[config.mk]
export PLATFORM = asap7
export DESIGN_NAME = flex_enable_sync_flat
export DESIGN_NICKNAME = d
export VERILOG_FILES = /design/src/rtl/flex_enable_sync_pkg.sv /design/src/rtl/flex_enable_sync_if.sv /design/src/rtl/flex_enable_sync_chan.sv /design/src/rtl/flex_enable_sync.sv /design/src/flat_wrapper.sv
export SDC_FILE = /design/constraint.sdc
export NUM_CORES = 1
export LEC_CHECK = 0
export ABC_AREA = 1
export BUFFER_PORTS_ARGS = -buffer_cell BUFx2_ASAP7_75t_R
export CAP_MARGIN = 20
export CELL_PAD_IN_SITES_DETAIL_PLACEMENT = 1
export CELL_PAD_IN_SITES_GLOBAL_PLACEMENT = 2
export CORE_AREA = 1 1 8 8.2
export CORNER = BC
export CTS_CLUSTER_SIZE = 28
export DETAILED_ROUTE_END_ITERATION = 8
export DIE_AREA = 0 0 9 9.2
export PLACE_DENSITY_LB_ADDON = 0.1
export SYNTH_ARGS = -nofsm -noshare
export SYNTH_HDL_FRONTEND = slang
export SYNTH_SLANG_ARGS = --single-unit
[constraint.sdc]
# times in ps, capacitances in fF
create_clock -name clk -period 110 [get_ports clk]
set_input_delay 22 -clock clk [delete_from_list [all_inputs] [get_ports clk]]
set_output_delay 22 -clock clk [all_outputs]
set_load 2 [all_outputs]
[src/rtl/flex_enable_sync_pkg.sv]
// flex_enable_sync_pkg: shared state type, edge-mode codes and counter sizing
package flex_enable_pkg;
  typedef enum logic [1:0] {IDLE, PULSE, HOLDOFF} en_state_t;
  localparam int EDGE_RISE = 0;
  localparam int EDGE_FALL = 1;
  localparam int EDGE_BOTH = 2;
  function automatic int cnt_width(input int p, input int h);
    return $clog2((p > h ? p : h) + 1);
  endfunction
endpackage

[src/rtl/flex_enable_sync_if.sv]
// flex_enable_sync_if: enable-converter bus between slow control sources and the datapath
interface flex_enable_sync_if #(parameter int NUM_CH = 4);
  logic [NUM_CH-1:0] slow_enable;
  logic [NUM_CH-1:0] ch_mask;
  logic              clear_overrun;
  logic [NUM_CH-1:0] fast_enable;
  logic [NUM_CH-1:0] busy;
  logic [NUM_CH-1:0] overrun;
  modport master(output slow_enable, ch_mask, clear_overrun, input fast_enable, busy, overrun);
  modport slave(input slow_enable, ch_mask, clear_overrun, output fast_enable, busy, overrun);
endinterface

[src/rtl/flex_enable_sync_chan.sv]
// enable_sync_chan: one channel - synchroniser, priming, edge detect and pulse/holdoff FSM
module enable_sync_chan
  import flex_enable_pkg::*;
#(
  parameter int SYNC_STAGES = 2,
  parameter int EDGE_MODE   = 0,
  parameter int PULSE_LEN   = 1,
  parameter int HOLDOFF     = 0
) (
  input  logic clk,
  input  logic rst,
  input  logic i_slow_enable,
  input  logic i_ch_mask,
  input  logic i_clear_overrun,
  output logic o_fast_enable,
  output logic o_busy,
  output logic o_overrun
);
  localparam int CW = cnt_width(PULSE_LEN, HOLDOFF);
  localparam int PW = $clog2(SYNC_STAGES + 2);
  localparam logic [PW-1:0] PRIME_DONE = PW'(SYNC_STAGES + 1);
  localparam logic [CW-1:0] PULSE_LOAD = CW'(PULSE_LEN - 1);
  localparam logic [CW-1:0] HOLD_LOAD  = CW'(HOLDOFF > 0 ? HOLDOFF - 1 : 0);
  logic [SYNC_STAGES-1:0] r_sync;
  logic                   r_prev;
  logic                   r_edge;
  logic [PW-1:0]          r_prime;
  logic [CW-1:0]          r_cnt;
  logic [CW-1:0]          w_cnt_nxt;
  logic                   r_ovr;
  en_state_t              r_state;
  en_state_t              w_state_nxt;
  logic                   w_sync_out;
  logic                   w_primed;
  logic                   w_edge;
  logic                   w_take;
  assign w_sync_out = r_sync[SYNC_STAGES-1];
  assign w_primed   = r_prime == PRIME_DONE;
  assign w_edge     = EDGE_MODE == EDGE_FALL ? ~w_sync_out & r_prev :
                      EDGE_MODE == EDGE_BOTH ? w_sync_out ^ r_prev : w_sync_out & ~r_prev;
  assign w_take     = r_edge & i_ch_mask;
  // synchronise the level, track the previous sample and hold off detection until the chain has flushed
  always_ff @(posedge clk or posedge rst) begin
    if (rst) begin
      r_sync  <= '0;
      r_prev  <= 1'b0;
      r_edge  <= 1'b0;
      r_prime <= '0;
    end else begin
      r_sync  <= {r_sync[SYNC_STAGES-2:0], i_slow_enable};
      r_prev  <= w_sync_out;
      r_edge  <= w_primed & w_edge;
      r_prime <= w_primed ? r_prime : r_prime + PW'(1);
    end
  end
  // FSM state and countdown register
  always_ff @(posedge clk or posedge rst) begin
    if (rst) begin
      r_state <= IDLE;
      r_cnt   <= '0;
    end else begin
      r_state <= w_state_nxt;
      r_cnt   <= w_cnt_nxt;
    end
  end
  // next state: start a pulse from IDLE only, count the pulse then the optional holdoff gap
  always_comb begin
    w_state_nxt = r_state;
    w_cnt_nxt   = r_cnt;
    case (r_state)
      IDLE: if (w_take) begin
        w_state_nxt = PULSE;
        w_cnt_nxt   = PULSE_LOAD;
      end
      PULSE: if (r_cnt == '0) begin
        w_state_nxt = HOLDOFF == 0 ? IDLE : flex_enable_pkg::HOLDOFF;
        w_cnt_nxt   = HOLD_LOAD;
      end else begin
        w_cnt_nxt = r_cnt - CW'(1);
      end
      flex_enable_pkg::HOLDOFF: if (r_cnt == '0) begin
        w_state_nxt = IDLE;
      end else begin
        w_cnt_nxt = r_cnt - CW'(1);
      end
      default: w_state_nxt = IDLE;
    endcase
  end
  // outputs decode straight from the state register
  always_comb begin
    o_fast_enable = r_state == PULSE;
    o_busy        = r_state != IDLE;
  end
  // sticky overrun for edges dropped while busy; a new drop beats a simultaneous clear
  always_ff @(posedge clk or posedge rst) begin
    if (rst) r_ovr <= 1'b0;
    else     r_ovr <= (w_take & o_busy) | (r_ovr & ~i_clear_overrun);
  end
  assign o_overrun = r_ovr;
endmodule

[src/rtl/flex_enable_sync.sv]
// flex_enable_sync: multi-channel slow-to-fast enable converter with pulse stretch and holdoff
module flex_enable_sync
  import flex_enable_pkg::*;
#(
  parameter int NUM_CH      = 4,
  parameter int SYNC_STAGES = 2,
  parameter int EDGE_MODE   = EDGE_RISE,
  parameter int PULSE_LEN   = 1,
  parameter int HOLDOFF     = 0
) (
  input logic clk,
  input logic rst,
  flex_enable_sync_if.slave bus
);
  logic w_clear;
  assign w_clear = bus.clear_overrun;
  for (genvar c = 0; c < NUM_CH; c++) begin : g_ch
    enable_sync_chan #(
      .SYNC_STAGES(SYNC_STAGES),
      .EDGE_MODE  (EDGE_MODE),
      .PULSE_LEN  (PULSE_LEN),
      .HOLDOFF    (HOLDOFF)
    ) u_chan (
      .clk            (clk),
      .rst            (rst),
      .i_slow_enable  (bus.slow_enable[c]),
      .i_ch_mask      (bus.ch_mask[c]),
      .i_clear_overrun(w_clear),
      .o_fast_enable  (bus.fast_enable[c]),
      .o_busy         (bus.busy[c]),
      .o_overrun      (bus.overrun[c])
    );
  end
endmodule

[src/flat_wrapper.sv]
// flat-port wrapper written by rule: the top's interface ports become plain ports
module flex_enable_sync_flat import flex_enable_pkg::*;
#(
  parameter int NUM_CH      = 4,
  parameter int SYNC_STAGES = 2,
  parameter int EDGE_MODE   = EDGE_RISE,
  parameter int PULSE_LEN   = 1,
  parameter int HOLDOFF     = 0
)
  (clk, rst, bus_slow_enable, bus_ch_mask, bus_clear_overrun, bus_fast_enable, bus_busy, bus_overrun);
  flex_enable_sync_if #(.NUM_CH(NUM_CH)) bus_i ();
  input logic clk;
  input logic rst;
  input wire logic [$bits(bus_i.slow_enable)-1:0] bus_slow_enable;
  input wire logic [$bits(bus_i.ch_mask)-1:0] bus_ch_mask;
  input wire logic [$bits(bus_i.clear_overrun)-1:0] bus_clear_overrun;
  output wire logic [$bits(bus_i.fast_enable)-1:0] bus_fast_enable;
  output wire logic [$bits(bus_i.busy)-1:0] bus_busy;
  output wire logic [$bits(bus_i.overrun)-1:0] bus_overrun;
  assign bus_i.slow_enable = bus_slow_enable;
  assign bus_i.ch_mask = bus_ch_mask;
  assign bus_i.clear_overrun = bus_clear_overrun;
  assign bus_fast_enable = bus_i.fast_enable;
  assign bus_busy = bus_i.busy;
  assign bus_overrun = bus_i.overrun;
  flex_enable_sync #(.NUM_CH(NUM_CH), .SYNC_STAGES(SYNC_STAGES), .EDGE_MODE(EDGE_MODE), .PULSE_LEN(PULSE_LEN), .HOLDOFF(HOLDOFF)) u_core (.clk(clk), .rst(rst), .bus(bus_i));
endmodule
Word-level counts from Yosys, hierarchy flattened
Cells that the tools add are included.

word-level totals
  flip-flop bits (word level) = 40
  bits of input ports = 11

cells by class
  add/sub/neg operators = 8
  bitwise logic cells = 29
  multiplexer cells = 24
  reduce and logical (&&, ||, !) cells = 24
  equality and inequality tests = 20

operators with widths
  operator                                              number
  AND 1 bit                                             20
  equality test 2 bit (second input constant)           8
  two-way mux 2 bit                                     8
  != test 2 bit (second input constant)                 8
  one-hot mux 2 bit (2 select lines)                    4
  AND reduction 2 bit                                   8
  nonzero test 2 bit                                    8
  adder 2 x 1 -> 2 bit (second input constant)          4
  equality test 2 x 1 -> 1 bit (second input constant)  4
  zero test 2 bit                                       4
  two-way mux 1 bit                                     8
  one-hot mux 1 bit (2 select lines)                    4
  OR reduction 2 bit                                    4
  inverter 1 bit                                        5
  OR 1 bit                                              4
  subtractor 1 bit (second input constant)              4

Depth between registers and ports, before layout
Gate-level depths: netlist of run 1.

  word-level depth = 4
  mapped depth = 3

Modules after synthesis
Synthesis of run 1 repeated with hierarchy kept, for this count alone.

second synthesis, totals
  cells, all modules = 108
  area, all modules = 18.254 µm²

by module, submodules not included
  module            area each (µm²)  cells each  sequential area each (µm²)  times used
  enable_sync_chan  4.564            27          3.033                       4

Worst setup path before layout of run 1
OpenSTA, ideal clock, no wires.

  path type = reg2out
  from = reg u_core.g_ch[0].u_chan.r_state[0]
  to = out bus_busy[0]
  stages on the path, launching flop included = 3
  data arrival time = 70.4 ps
  path buffers = 1
  path slack = 17.6 ps
  cells stage by stage = DFFASRHQNx1 INVx2 BUFx2

between the ends
  word-level cells in the longest chain between the ends = 1

RTL lines
  element                 RTL line                     RTL
  from (decl)             flex_enable_sync_chan.sv:31  en_state_t r_state;
  from (signal assigned)  flex_enable_sync_chan.sv:62  r_state <= w_state_nxt;
  nonzero test 2 bit      flex_enable_sync_chan.sv:92  o_busy = r_state != IDLE;
  to (decl)               flat_wrapper.sv:18           output wire logic [$bits(bus_i.busy)-1:0] bus_busy;

No other way between the ends.

Final worst setup path of run 1
Same ends and word-level chain as after synthesis.

==> results of run 1 <==
final cells by class:
cell class / count / area share (%)
clock buffer: 8 / 4.00
inverter: 26 / 5.75
multi-input combinational: 36 / 13.0
sequential: 32 / 48.3
tap: 52 / 6.04
tie: 32 / 5.57
timing repair buffer: 51 / 17.4
cells by family (layout without fill, tap and decap cells):
kind of cell / count (synthesis) / count (layout)
buf+inv: 38 / 85
flops: 32 / 32
compound gates: 4 / 4
other cells: 1 / 32
simple gates: 32 / 32
worst max-delay path: cells and delay by family, from the launching register on:
kind,cells,cell delay [ps]
buffers and inverters,2,25
DFF,1,49
stage by stage:
step	cell area, µm²	utilization, %	hold WS (ps)
2_1_floorplan	19.1	-	12.0
3_3_place_gp	21.5	44.0	23.1
3_5_place_dp	21.5	44.0	23.1
4_1_cts	24.5	50.1	0.00317
5_1_grt	25.1	51.4	0.226
6_report	25.1	51.4	1.40
layer usage:
layer	vias up	global-route usage (%)
M7	-	0
M6	0	0
M5	0	1.88
M4	14	2.76
M3	34	8.16
M2	562	7.07
M1	407	-
how the worst max path moves through the flow:
stage	to	start	slack, ps
final	bus_busy[0]	u_core.g_ch[0].u_chan.r_state[0]	-23
after global routing	bus_busy[1]	u_core.g_ch[1].u_chan.r_state[0]	-29
after CTS	bus_busy[2]	u_core.g_ch[2].u_chan.r_state[0]	-24
after detailed placement	bus_busy[2]	u_core.g_ch[2].u_chan.r_state[0]	14
after global placement	bus_busy[1]	u_core.g_ch[1].u_chan.r_state[0]	16
after floorplan	bus_busy[0]	u_core.g_ch[0].u_chan.r_state[0]	18
flip-flops by register name, indices dropped and copies added (netlist names):
signal,cells
u_core.g_ch.u_chan.r_prime,8
u_core.g_ch.u_chan.r_sync,8
u_core.g_ch.u_chan.r_prev,4
u_core.g_ch.u_chan.r_state,4
u_core.g_ch.u_chan.o_overrun,4
u_core.g_ch.u_chan.r_edge,4
layout by cell type (no fill, tap or decap):
master	instances
DFFASRHQNx1	32
OAI21x1	4
INVx4	3
BUFx6f	4
BUFx3	24
NOR2x1	8
INVx3	2
INVx1	13
BUFx2	28
NAND2x1	20
BUFx8	1
OR2x2	4
TIEHIx1	32
BUFx12	2
INVx2	8
synth_stat cells:
master | n | area (µm²)
OR2x2 | 4 | 0.350
DFFASRHQNx1 | 32 | 12.1
NOR2x1 | 8 | 0.700
INVx4 | 3 | 0.262
INVx2 | 8 | 0.467
OAI21x1 | 4 | 0.467
INVx1 | 13 | 0.569
INVx3 | 2 | 0.146
TIEHIx1 | 1 | 0.0437
NAND2x1 | 20 | 1.75
BUFx2 | 12 | 0.875
power by group through the flow:
stage	logic (mW)	clock network [mW]	registers [mW]
4_1_cts	0.0780	0.376	0.347
3_5_place_dp	0.0598	0	0.357
6_report	0.0837	0.369	0.347
2_1_floorplan	0.0449	0	0.357
3_3_place_gp	0.0588	0	0.357
5_1_grt	0.0883	0.391	0.347
timing repair:
action | CTS | global route
setup buffers | 12 | 3
hold buffers | 8 | 5
gates resized for setup | 18 | 0
endpoints found under the hold margin | 4 | 8
gates cloned | 0 | 0
setup endpoints to repair | 12 | 12
==> results.md, run 1 <==
* Power density over the cells at 31,800 mW/mm²
* Nets at 195
* Residual DRC at 0
* Die H at 9.20 µm
* DRT antenna net count at 0
* Clk pin slew, worst setup/hold paths at 22 ps
* Post-synthesis compound-gate area fraction at 2.63%
* Slew Viols, Final at 0
* Final Power at 799 µW
* Dpl hpwl at 167 µm
* Core area at 48.9 µm²
* Vias in the first global route at 1,042
* Critical path type: reg2out
* Detailed-route vias per instance at 4.29
* Status: finished with violations
* M4 WL post-DR at 22 µm
* Simple-Gate Fraction of Synth Area at 15.8%
* Cell Rows at 26
* Largest net degree at the start of global routing at 33
* Routed wl M3 at 126 µm
* Layout cell share with drive strength beyond 1 at 41.1%
* DRT iter0 DRCs at 26
* Highest metal used: M5
* First-pass GRT wire length at 413 µm
* Final worst path period need at 133 ps
* FILL cells at 349
* Worst vdd ir at 6.01 mV
* Fin. Hold Viols at 0
* CTS root buf: BUFx2
* Synth Area per Inst at 0.166 µm²
* Crit-path max FO at 3
* Yosys warnings at 1
* Critical Path RT at 88 ps
* Failing checks: negative setup slack
* WL/cell at 1.03 µm
* P_leak at 12.1 nW
* Sum Neg Setup Slack at -252 ps
* Sequential fraction of the synthesis area at 68.3%
* Max-Cap Viols at 0
* Post-route setup slack at -22.6 ps
* Dpl cells at 201
* Sequential share of power at 43.4%
* Cts bufs inserted at 5
* CTS tree: done
* Crit-path cells: INVx2, BUFx3
* Cells after Synth at 107
* DRT Wirelength at 245 µm
* Hold crit path type: in2async
* DRT Pass-1 Iters at 2
* CP arrival at 111 ps
* H-Tree Depth at 2
* Vias at 1,017
* Starting Density at 36.3%
* Crit share post-route at 121%
* Startpoint Class: register
* Full die area at 82.8 µm²
* M2 WL at 87 µm
* Clock sinks at 32
* Top-level port count at 23
* Worst-Skew Late Latency at 37 ps
* Worst r2r dst: u_core.g_ch[1].u_chan.r_state[0]
* Distinct cells, synth at 11
* Multi-input logic area at 3.27 µm²
* Register area at 12.1 µm²
* Worst Max-Slew Pin Slew at 39.4 ps
* FF+latch count, synth at 32
* # diodes at 0
* Post-Place Worst Slack at 14.1 ps
* Die width at 9 µm
* Layout area overhead at 41.5%
* Largest stage delay, worst path at 49 ps
* Slowest cell on the critical path: DFFASRHQNx1
* Combinational fraction of design power at 10.5%
* Largest family of logic cells by synthesized area: simple AND/OR/NAND/NOR gates
* Post-synthesis adder-cell area fraction at 0%
* Clock power frac at 46.2%
* Clock skew at 3.51 ps
* Port bufs at 22
* Reg2reg start: u_core.g_ch[1].u_chan.r_state[0]
* # setup viols final at 12
* Post-Layout Cell Count at 237
* Pint at 601 µW
* Final RePlAce weighted congestion at 0.531
* CP Capture Type: primary output
* Sw frac at 24.8%
* Clk buf depth at 2
* Setup slack, reg-to-reg at 9 ps
* Post-synthesis xor/xnor area fraction at 0%
* Unrepaired setup endpoints after global routing: yes
* F_max at 7540 MHz
* Total net switching power at 198 µW
* Gr usage total at 4.04%
* Total congestion overflow at 0
* Worst-case reg-to-reg path depth at 4
* Slew Limit Headroom at 87.7%
* Synthesized area at 17.8 µm²
No activity file was read; power rests on OpenSTA's default activity.
==> run 2, diff against run 1 <==
--- a/config.mk
+++ b/config.mk
@@ -20,2 +20,3 @@
 export SYNTH_HDL_FRONTEND = slang
 export SYNTH_SLANG_ARGS = --single-unit
+export TNS_END_PERCENT = 100
==> constraint.sdc (replaced) <==
# times in ps, capacitances in fF
create_clock -name clk -period 110 [get_ports clk]
set_input_delay 5.5 -clock clk [delete_from_list [all_inputs] [get_ports clk]]
set_output_delay 5.5 -clock clk [all_outputs]
set_load 2 [all_outputs]
==> run 2 against run 1 <==
  * The flow still finishes with violations (negative setup slack)
  * Combinational power increased by 16%
  * Clock skew is 0.49 ps lower
  * First-iteration DRC count is 27% lower
  * Via count rose by 8.6%
  * Register-to-register slack worse by 9 ps
  * Die area is the same
  * Count of clock-buffer cells in the layout shrank 1
==> results.md, run 2 (same netlist as run 1, synthesis figures left out) <==
* DRT Wirelength at 288 µm
* Clk pin slew, worst setup/hold paths at 22 ps
* Leading cell type in the layout, fill and taps excluded: BUFx2
* Core area at 48.9 µm²
* Worst Max-Slew Pin Slew at 72.3 ps
* Worst r2r dst: u_core.g_ch[2].u_chan.o_overrun
* Detailed-route vias per instance at 4.33
* Final Power at 742 µW
* CP Capture Type: primary output
* CTS root buf: BUFx2
* Final RePlAce weighted congestion at 0.529
* Reg2reg start: u_core.g_ch[2].u_chan.r_state[0]
* Starting Density at 36.3%
* Worst-Skew Late Latency at 37 ps
* Fin. Hold Viols at 0
* CP arrival at 113 ps
* Clock sinks at 32
* First-pass GRT wire length at 480 µm
* # diodes at 0
* DRT antenna net count at 0
* Worst vdd ir at 5.39 mV
* Max-Cap Viols at 0
* Unrepaired setup endpoints after global routing: yes
* Worst-case reg-to-reg path depth at 4
* Sw frac at 28.0%
* Critical path type: reg2out
* Full die area at 82.8 µm²
* Pint at 535 µW
* Top flop regs: u_core.g_ch.u_chan.r_prime x8, u_core.g_ch.u_chan.r_sync x8
* Sequential share of power at 46.7%
* Slew Viols, Final at 0
* Nets at 213
* CTS tree: done
* Die H at 9.20 µm
* Slew Limit Headroom at 77.4%
* Port bufs at 22
* Layout cell share with drive strength beyond 1 at 46.3%
* Vias in the first global route at 1,191
* Vias at 1,104
* Layout area overhead at 47.6%
* DRT Pass-1 Iters at 2
* Dpl hpwl at 175 µm
* Setup slack, reg-to-reg at 0.09 ps
* Failing checks: negative setup slack
* Post-Layout Cell Count at 255
* Cell Rows at 26
* Clk buf depth at 2
* Residual DRC at 0
* Total net switching power at 208 µW
* Clock skew at 3.02 ps
* F_max at 8450 MHz
* Crit-path max FO at 3
* Crit share post-route at 108%
* Final worst path period need at 118 ps
* Power density over the cells at 28,300 mW/mm²
* # setup viols final at 12
* Final hold slack at 2.02 ps
* Cts bufs inserted at 5
* Combinational fraction of design power at 13.1%
* Dpl cells at 201
* WL/cell at 1.13 µm
* Critical Path RT at 105 ps
* Top-level port count at 23
* Gr usage total at 4.76%
* H-Tree Depth at 2
* Clock power frac at 40.2%
* Total congestion overflow at 0
* Status: finished with violations
* Post-route setup slack at -8.39 ps
* Most frequent cells in the layout: BUFx2 (42), DFFASRHQNx1 (32), TIEHIx1 (32), BUFx3 (29), NAND2x1 (20)
* DRT iter0 DRCs at 19
* Die width at 9 µm
* Hold crit path type: in2async
* Startpoint Class: register
* Largest net degree at the start of global routing at 33
* P_leak at 12.7 nW
run 2: cell types whose count changed in the layout (fill, tap and decap cells not counted):
| cell | delta |
|---|---|
| INVx3 | +1 |
| BUFx12 | -2 |
| BUFx3 | +5 |
| BUFx8 | +1 |
| BUFx6f | -1 |
| BUFx2 | +14 |
run 2: what timing repair did:
action,in CTS,in global routing
resized for setup,18,1
endpoints found under the setup margin,12,12
setup buffers,13,5
hold endpoints to repair,44,0
hold buffers,28,0
run 2: final cells by class:
| type | count | area, µm² |
|---|---|---|
| repair buffers | 69 | 5.67 |
| flip-flops and latches | 32 | 12.1 |
| clock inverters | 1 | 0.0729 |
| well taps | 52 | 1.52 |
| tie cells | 32 | 1.40 |
| clock buffers | 7 | 0.714 |
| inverters | 26 | 1.44 |
| multi-input cells | 36 | 3.27 |
| fillers | 360 | 22.7 |
run 2: critical path, stage by stage (launching register included):
cell and delay, ps:
DFFASRHQNx1 49, INVx2 11, BUFx3 15
run 2: how the worst max path moves through the flow:
stage                                   endpoint  slack, ps                             start  cells past startpoint
global route                  bus_fast_enable[2]        -14  u_core.g_ch[2].u_chan.r_state[0]                      2
CTS                           bus_fast_enable[0]         -8  u_core.g_ch[0].u_chan.r_state[0]                      2
global placement    u_core.g_ch[3].u_chan.r_edge         22  u_core.g_ch[3].u_chan.r_prime[1]                      2
finish                               bus_busy[2]         -8  u_core.g_ch[2].u_chan.r_state[0]                      2
floorplan           u_core.g_ch[3].u_chan.r_edge         23  u_core.g_ch[3].u_chan.r_prime[1]                      2
detailed placement  u_core.g_ch[3].u_chan.r_edge         21  u_core.g_ch[3].u_chan.r_prime[1]                      2
run 2: power by group through the flow:
stage / clock network (mW) / registers (mW) / logic (mW)
after floorplan: 0 / 0.357 / 0.0449
after global routing: 0.317 / 0.348 / 0.103
after CTS: 0.304 / 0.347 / 0.0928
after global placement: 0 / 0.357 / 0.0579
after detailed placement: 0 / 0.358 / 0.0591
final: 0.298 / 0.347 / 0.0973
run 2: per-stage QoR:
step                      area [µm²]  setup WS (ps)  setup TNS (ps)  util [%]
after global placement          21.4           22.4               0      43.9
final                           26.2          -8.39           -68.3      53.6
after CTS                       25.8          -8.39           -77.5      52.7
after detailed placement        21.4           20.9               0      43.9
after floorplan                 19.1           22.9               0         -
after global routing            26.2          -14.0            -135      53.6
run 2: per-layer routing:
layer / share of wire (%) / vias up / wire length, µm / GRT usage [%]
M1: - / 443 / - / -
M2: 33 / 606 / 94 / 7.44
M3: 55 / 42 / 159 / 10.6
M4: 8.3 / 13 / 24 / 2.96
M5: 3.8 / 0 / 11 / 2.08
M6: 0 / 0 / 0 / 0
M7: 0 / - / 0 / 0
==> run 3, diff against run 2 <==
Settings changed: ABC_AREA 1 to unset, CORE_AREA 1 1 8 8.2 to 1 1 7.8 8, DIE_AREA 0 0 9 9.2 to 0 0 8.8 9.
==> run 3 against run 2 <==
  * The run still ends with negative setup slack unresolved
  * Register-to-register slack improved by 10 ps
  * Sequential share of layout area increased by 5.9 points
  * Area after synthesis decreased by 6.7%
  * Via count decreased by 9.9%
  * Synthesized cell count decreased by 11%
  * Power decreased by 5.4%
  * Combinational power decreased by 22%
  * Count of clock-buffer cells in the layout unchanged
  * Cell area decreased by 11%
  * Final cell count decreased by 13%
  * Non-clock buffer count decreased by 17
  * Fmax about the same
  * Highest routed layer unchanged
==> results.md, run 3 <==
* Post-synthesis xor/xnor area fraction at 0%
* DRT Wirelength at 265 µm
* Worst vdd ir at 5.81 mV
* Max-Cap Viols at 0
* Crit share post-route at 108%
* Slowest cell on the critical path: DFFASRHQNx1
* Yosys top cell by area: DFFASRHQNx1
* CP Capture Type: primary output
* Clk buf depth at 2
* Simple-Gate Fraction of Synth Area at 9.15%
* Dpl hpwl at 175 µm
* Post-Place Worst Slack at 13.6 ps
* Main synth FF type: DFFASRHQNx1
* Reg2reg start: u_core.g_ch[3].u_chan.r_prime[0]
* P_leak at 9.93 nW
* DRT Pass-1 Iters at 3
* DRT iter0 DRCs at 11
* Cells after Synth at 95
* H-Tree Depth at 2
* Status: finished with violations
* Total congestion overflow at 0
* Die H at 9 µm
* Largest net degree at the start of global routing at 33
* Vias at 995
* Sum Neg Setup Slack at -40.5 ps
* FF+latch count, synth at 32
* Cell with the most instances after synthesis: DFFASRHQNx1
* Worst Max-Slew Pin Slew at 72.5 ps
* F_max at 8440 MHz
* Largest family of logic cells by synthesized area: buffers and inverters
* Residual DRC at 0
* Min-delay src: bus_slow_enable[3]
* Detailed-route vias per instance at 4.46
* Slew Limit Headroom at 77.3%
* Largest stage delay, worst path at 53 ps
* Fin. Hold Viols at 0
* Crit-path max FO at 3
* Critical path type: reg2out
* Cts bufs inserted at 5
* Unrepaired setup endpoints after global routing: yes
* Power density over the cells at 30,200 mW/mm²
* Post-route setup slack at -8.50 ps
* Port bufs at 22
* CTS root buf: BUFx2
* CTS tree: done
* Final Power at 702 µW
* Postcts setup bufs at 0
* Final worst path period need at 119 ps
* Synthesized area at 16.6 µm²
* Failing checks: negative setup slack
* Top-level port count at 23
* CP arrival at 113 ps
* Vias in the first global route at 1,073
* Top flop regs: u_core.g_ch.u_chan.r_prime x8, u_core.g_ch.u_chan.r_sync x8
* Critical Path RT at 105 ps
* Clock sinks at 32
* WL/cell at 1.19 µm
* Crit-path cells: INVx4, BUFx3
* Post-synthesis compound-gate area fraction at 2.82%
* # diodes at 0
* FFs w/ async S/R, synth at 100%
* Synth area leaders: DFFASRHQNx1 (73%), BUFx2 (5.3%), INVx1 (4.8%)
* Slew Viols, Final at 0
* Sequential fraction of the synthesis area at 73.2%
* Layout area overhead at 40.4%
* Die width at 8.80 µm
* Yosys warnings at 1
* Clk pin slew, worst setup/hold paths at 22 ps
* DRT antenna net count at 0
* Post-synth top area share at 73.2%
* Crit path from: u_core.g_ch[1].u_chan.r_state[0]
* Starting Density at 36.4%
* Worst-Skew Late Latency at 36 ps
* Nets at 184
* Post-synth top cells: DFFASRHQNx1 (32), INVx1 (18), BUFx2 (12), INVx2 (10), NAND2x1 (8)
* Post-synthesis adder-cell area fraction at 0%
* Layout cell share with drive strength beyond 1 at 43.4%
* Final RePlAce weighted congestion at 0.509
* First-pass GRT wire length at 463 µm
* Full die area at 79.2 µm²
* Core area at 45.6 µm²
* Gr usage total at 4.76%
* Distinct cells, synth at 11
* Clock skew at 2.71 ps
* Synth Area per Inst at 0.174 µm²
* Hold crit path type: in2reg
* Leading cell type in the layout, fill and taps excluded: BUFx2
* Most frequent cells in the layout: BUFx2 (40), DFFASRHQNx1 (32), TIEHIx1 (32), INVx1 (18), BUFx3 (17)
* Cell Rows at 25
* Startpoint Class: register
* # setup viols final at 8
-- run 3: stage by stage --
step	instance area, µm²	std cells	util [%]	hold slack, ps
2_1_floorplan	17.9	126	-	-4.47
5_1_grt	23.3	223	51.0	0.683
3_5_place_dp	20.5	191	45.1	6.61
4_1_cts	23.1	221	50.7	0.529
3_3_place_gp	20.5	191	45.1	6.59
6_report	23.3	223	51.0	2.20
-- run 3: power by group --
part | total [mW] | internal [mW] | leakage (nW) | switching (mW)
Clock | 0.280 | 0.143 | 0.522 | 0.137
Combinational | 0.0759 | 0.0360 | 5.67 | 0.0399
Sequential | 0.346 | 0.340 | 3.73 | 0.00685
Total | 0.702 | 0.518 | 9.93 | 0.184
-- run 3: final cells by class --
class	instances	area (µm²)
flip-flops and latches	32	12.1
fillers	312	22.3
clock buffers	7	0.714
tie cells	32	1.40
inverters	30	1.53
repair buffers	52	4.04
well taps	50	1.46
multi-input cells	20	1.98
-- run 3: per-layer routing --
metal,vias up,wire length (µm),global-route usage [%]
M4,11,20,2.08
M1,388,-,-
M7,-,0,0
M5,0,10,2.42
M2,557,92,8.21
M6,0,0,0
M3,39,141,10.6
-- run 3: repair_timing --
item                                   4_1_cts  5_1_grt
resized for setup                           11        1
setup endpoints to repair                   11       12
endpoints found under the hold margin       44        2
hold buffers                                23        2
-- run 3: worst paths after layout --
kind                       slack, ps                         endpoint  depth (start not counted)
setup / recovery                  -9               bus_fast_enable[1]                          2
hold / removal                     2  u_core.g_ch[3].u_chan.r_sync[0]                          4
setup reg to reg                  10     u_core.g_ch[3].u_chan.r_edge                          2
hold reg to reg                   31  u_core.g_ch[3].u_chan.r_sync[1]                          1
max in group asynchronous         86  u_core.g_ch[3].u_chan.r_sync[0]                          4
min in group asynchronous          4  u_core.g_ch[3].u_chan.o_overrun                          4
-- run 3: cell families after synthesis --
logic type      Yosys count
simple gates             16
compound gates            4
flops                    32
buf+inv                  42
other cells               1
-- run 3: worst max-delay path: cells and delay by family (launching register included) --
family / cells / cell delay, ps
buffers and inverters: 2 / 23
DFF: 1 / 53
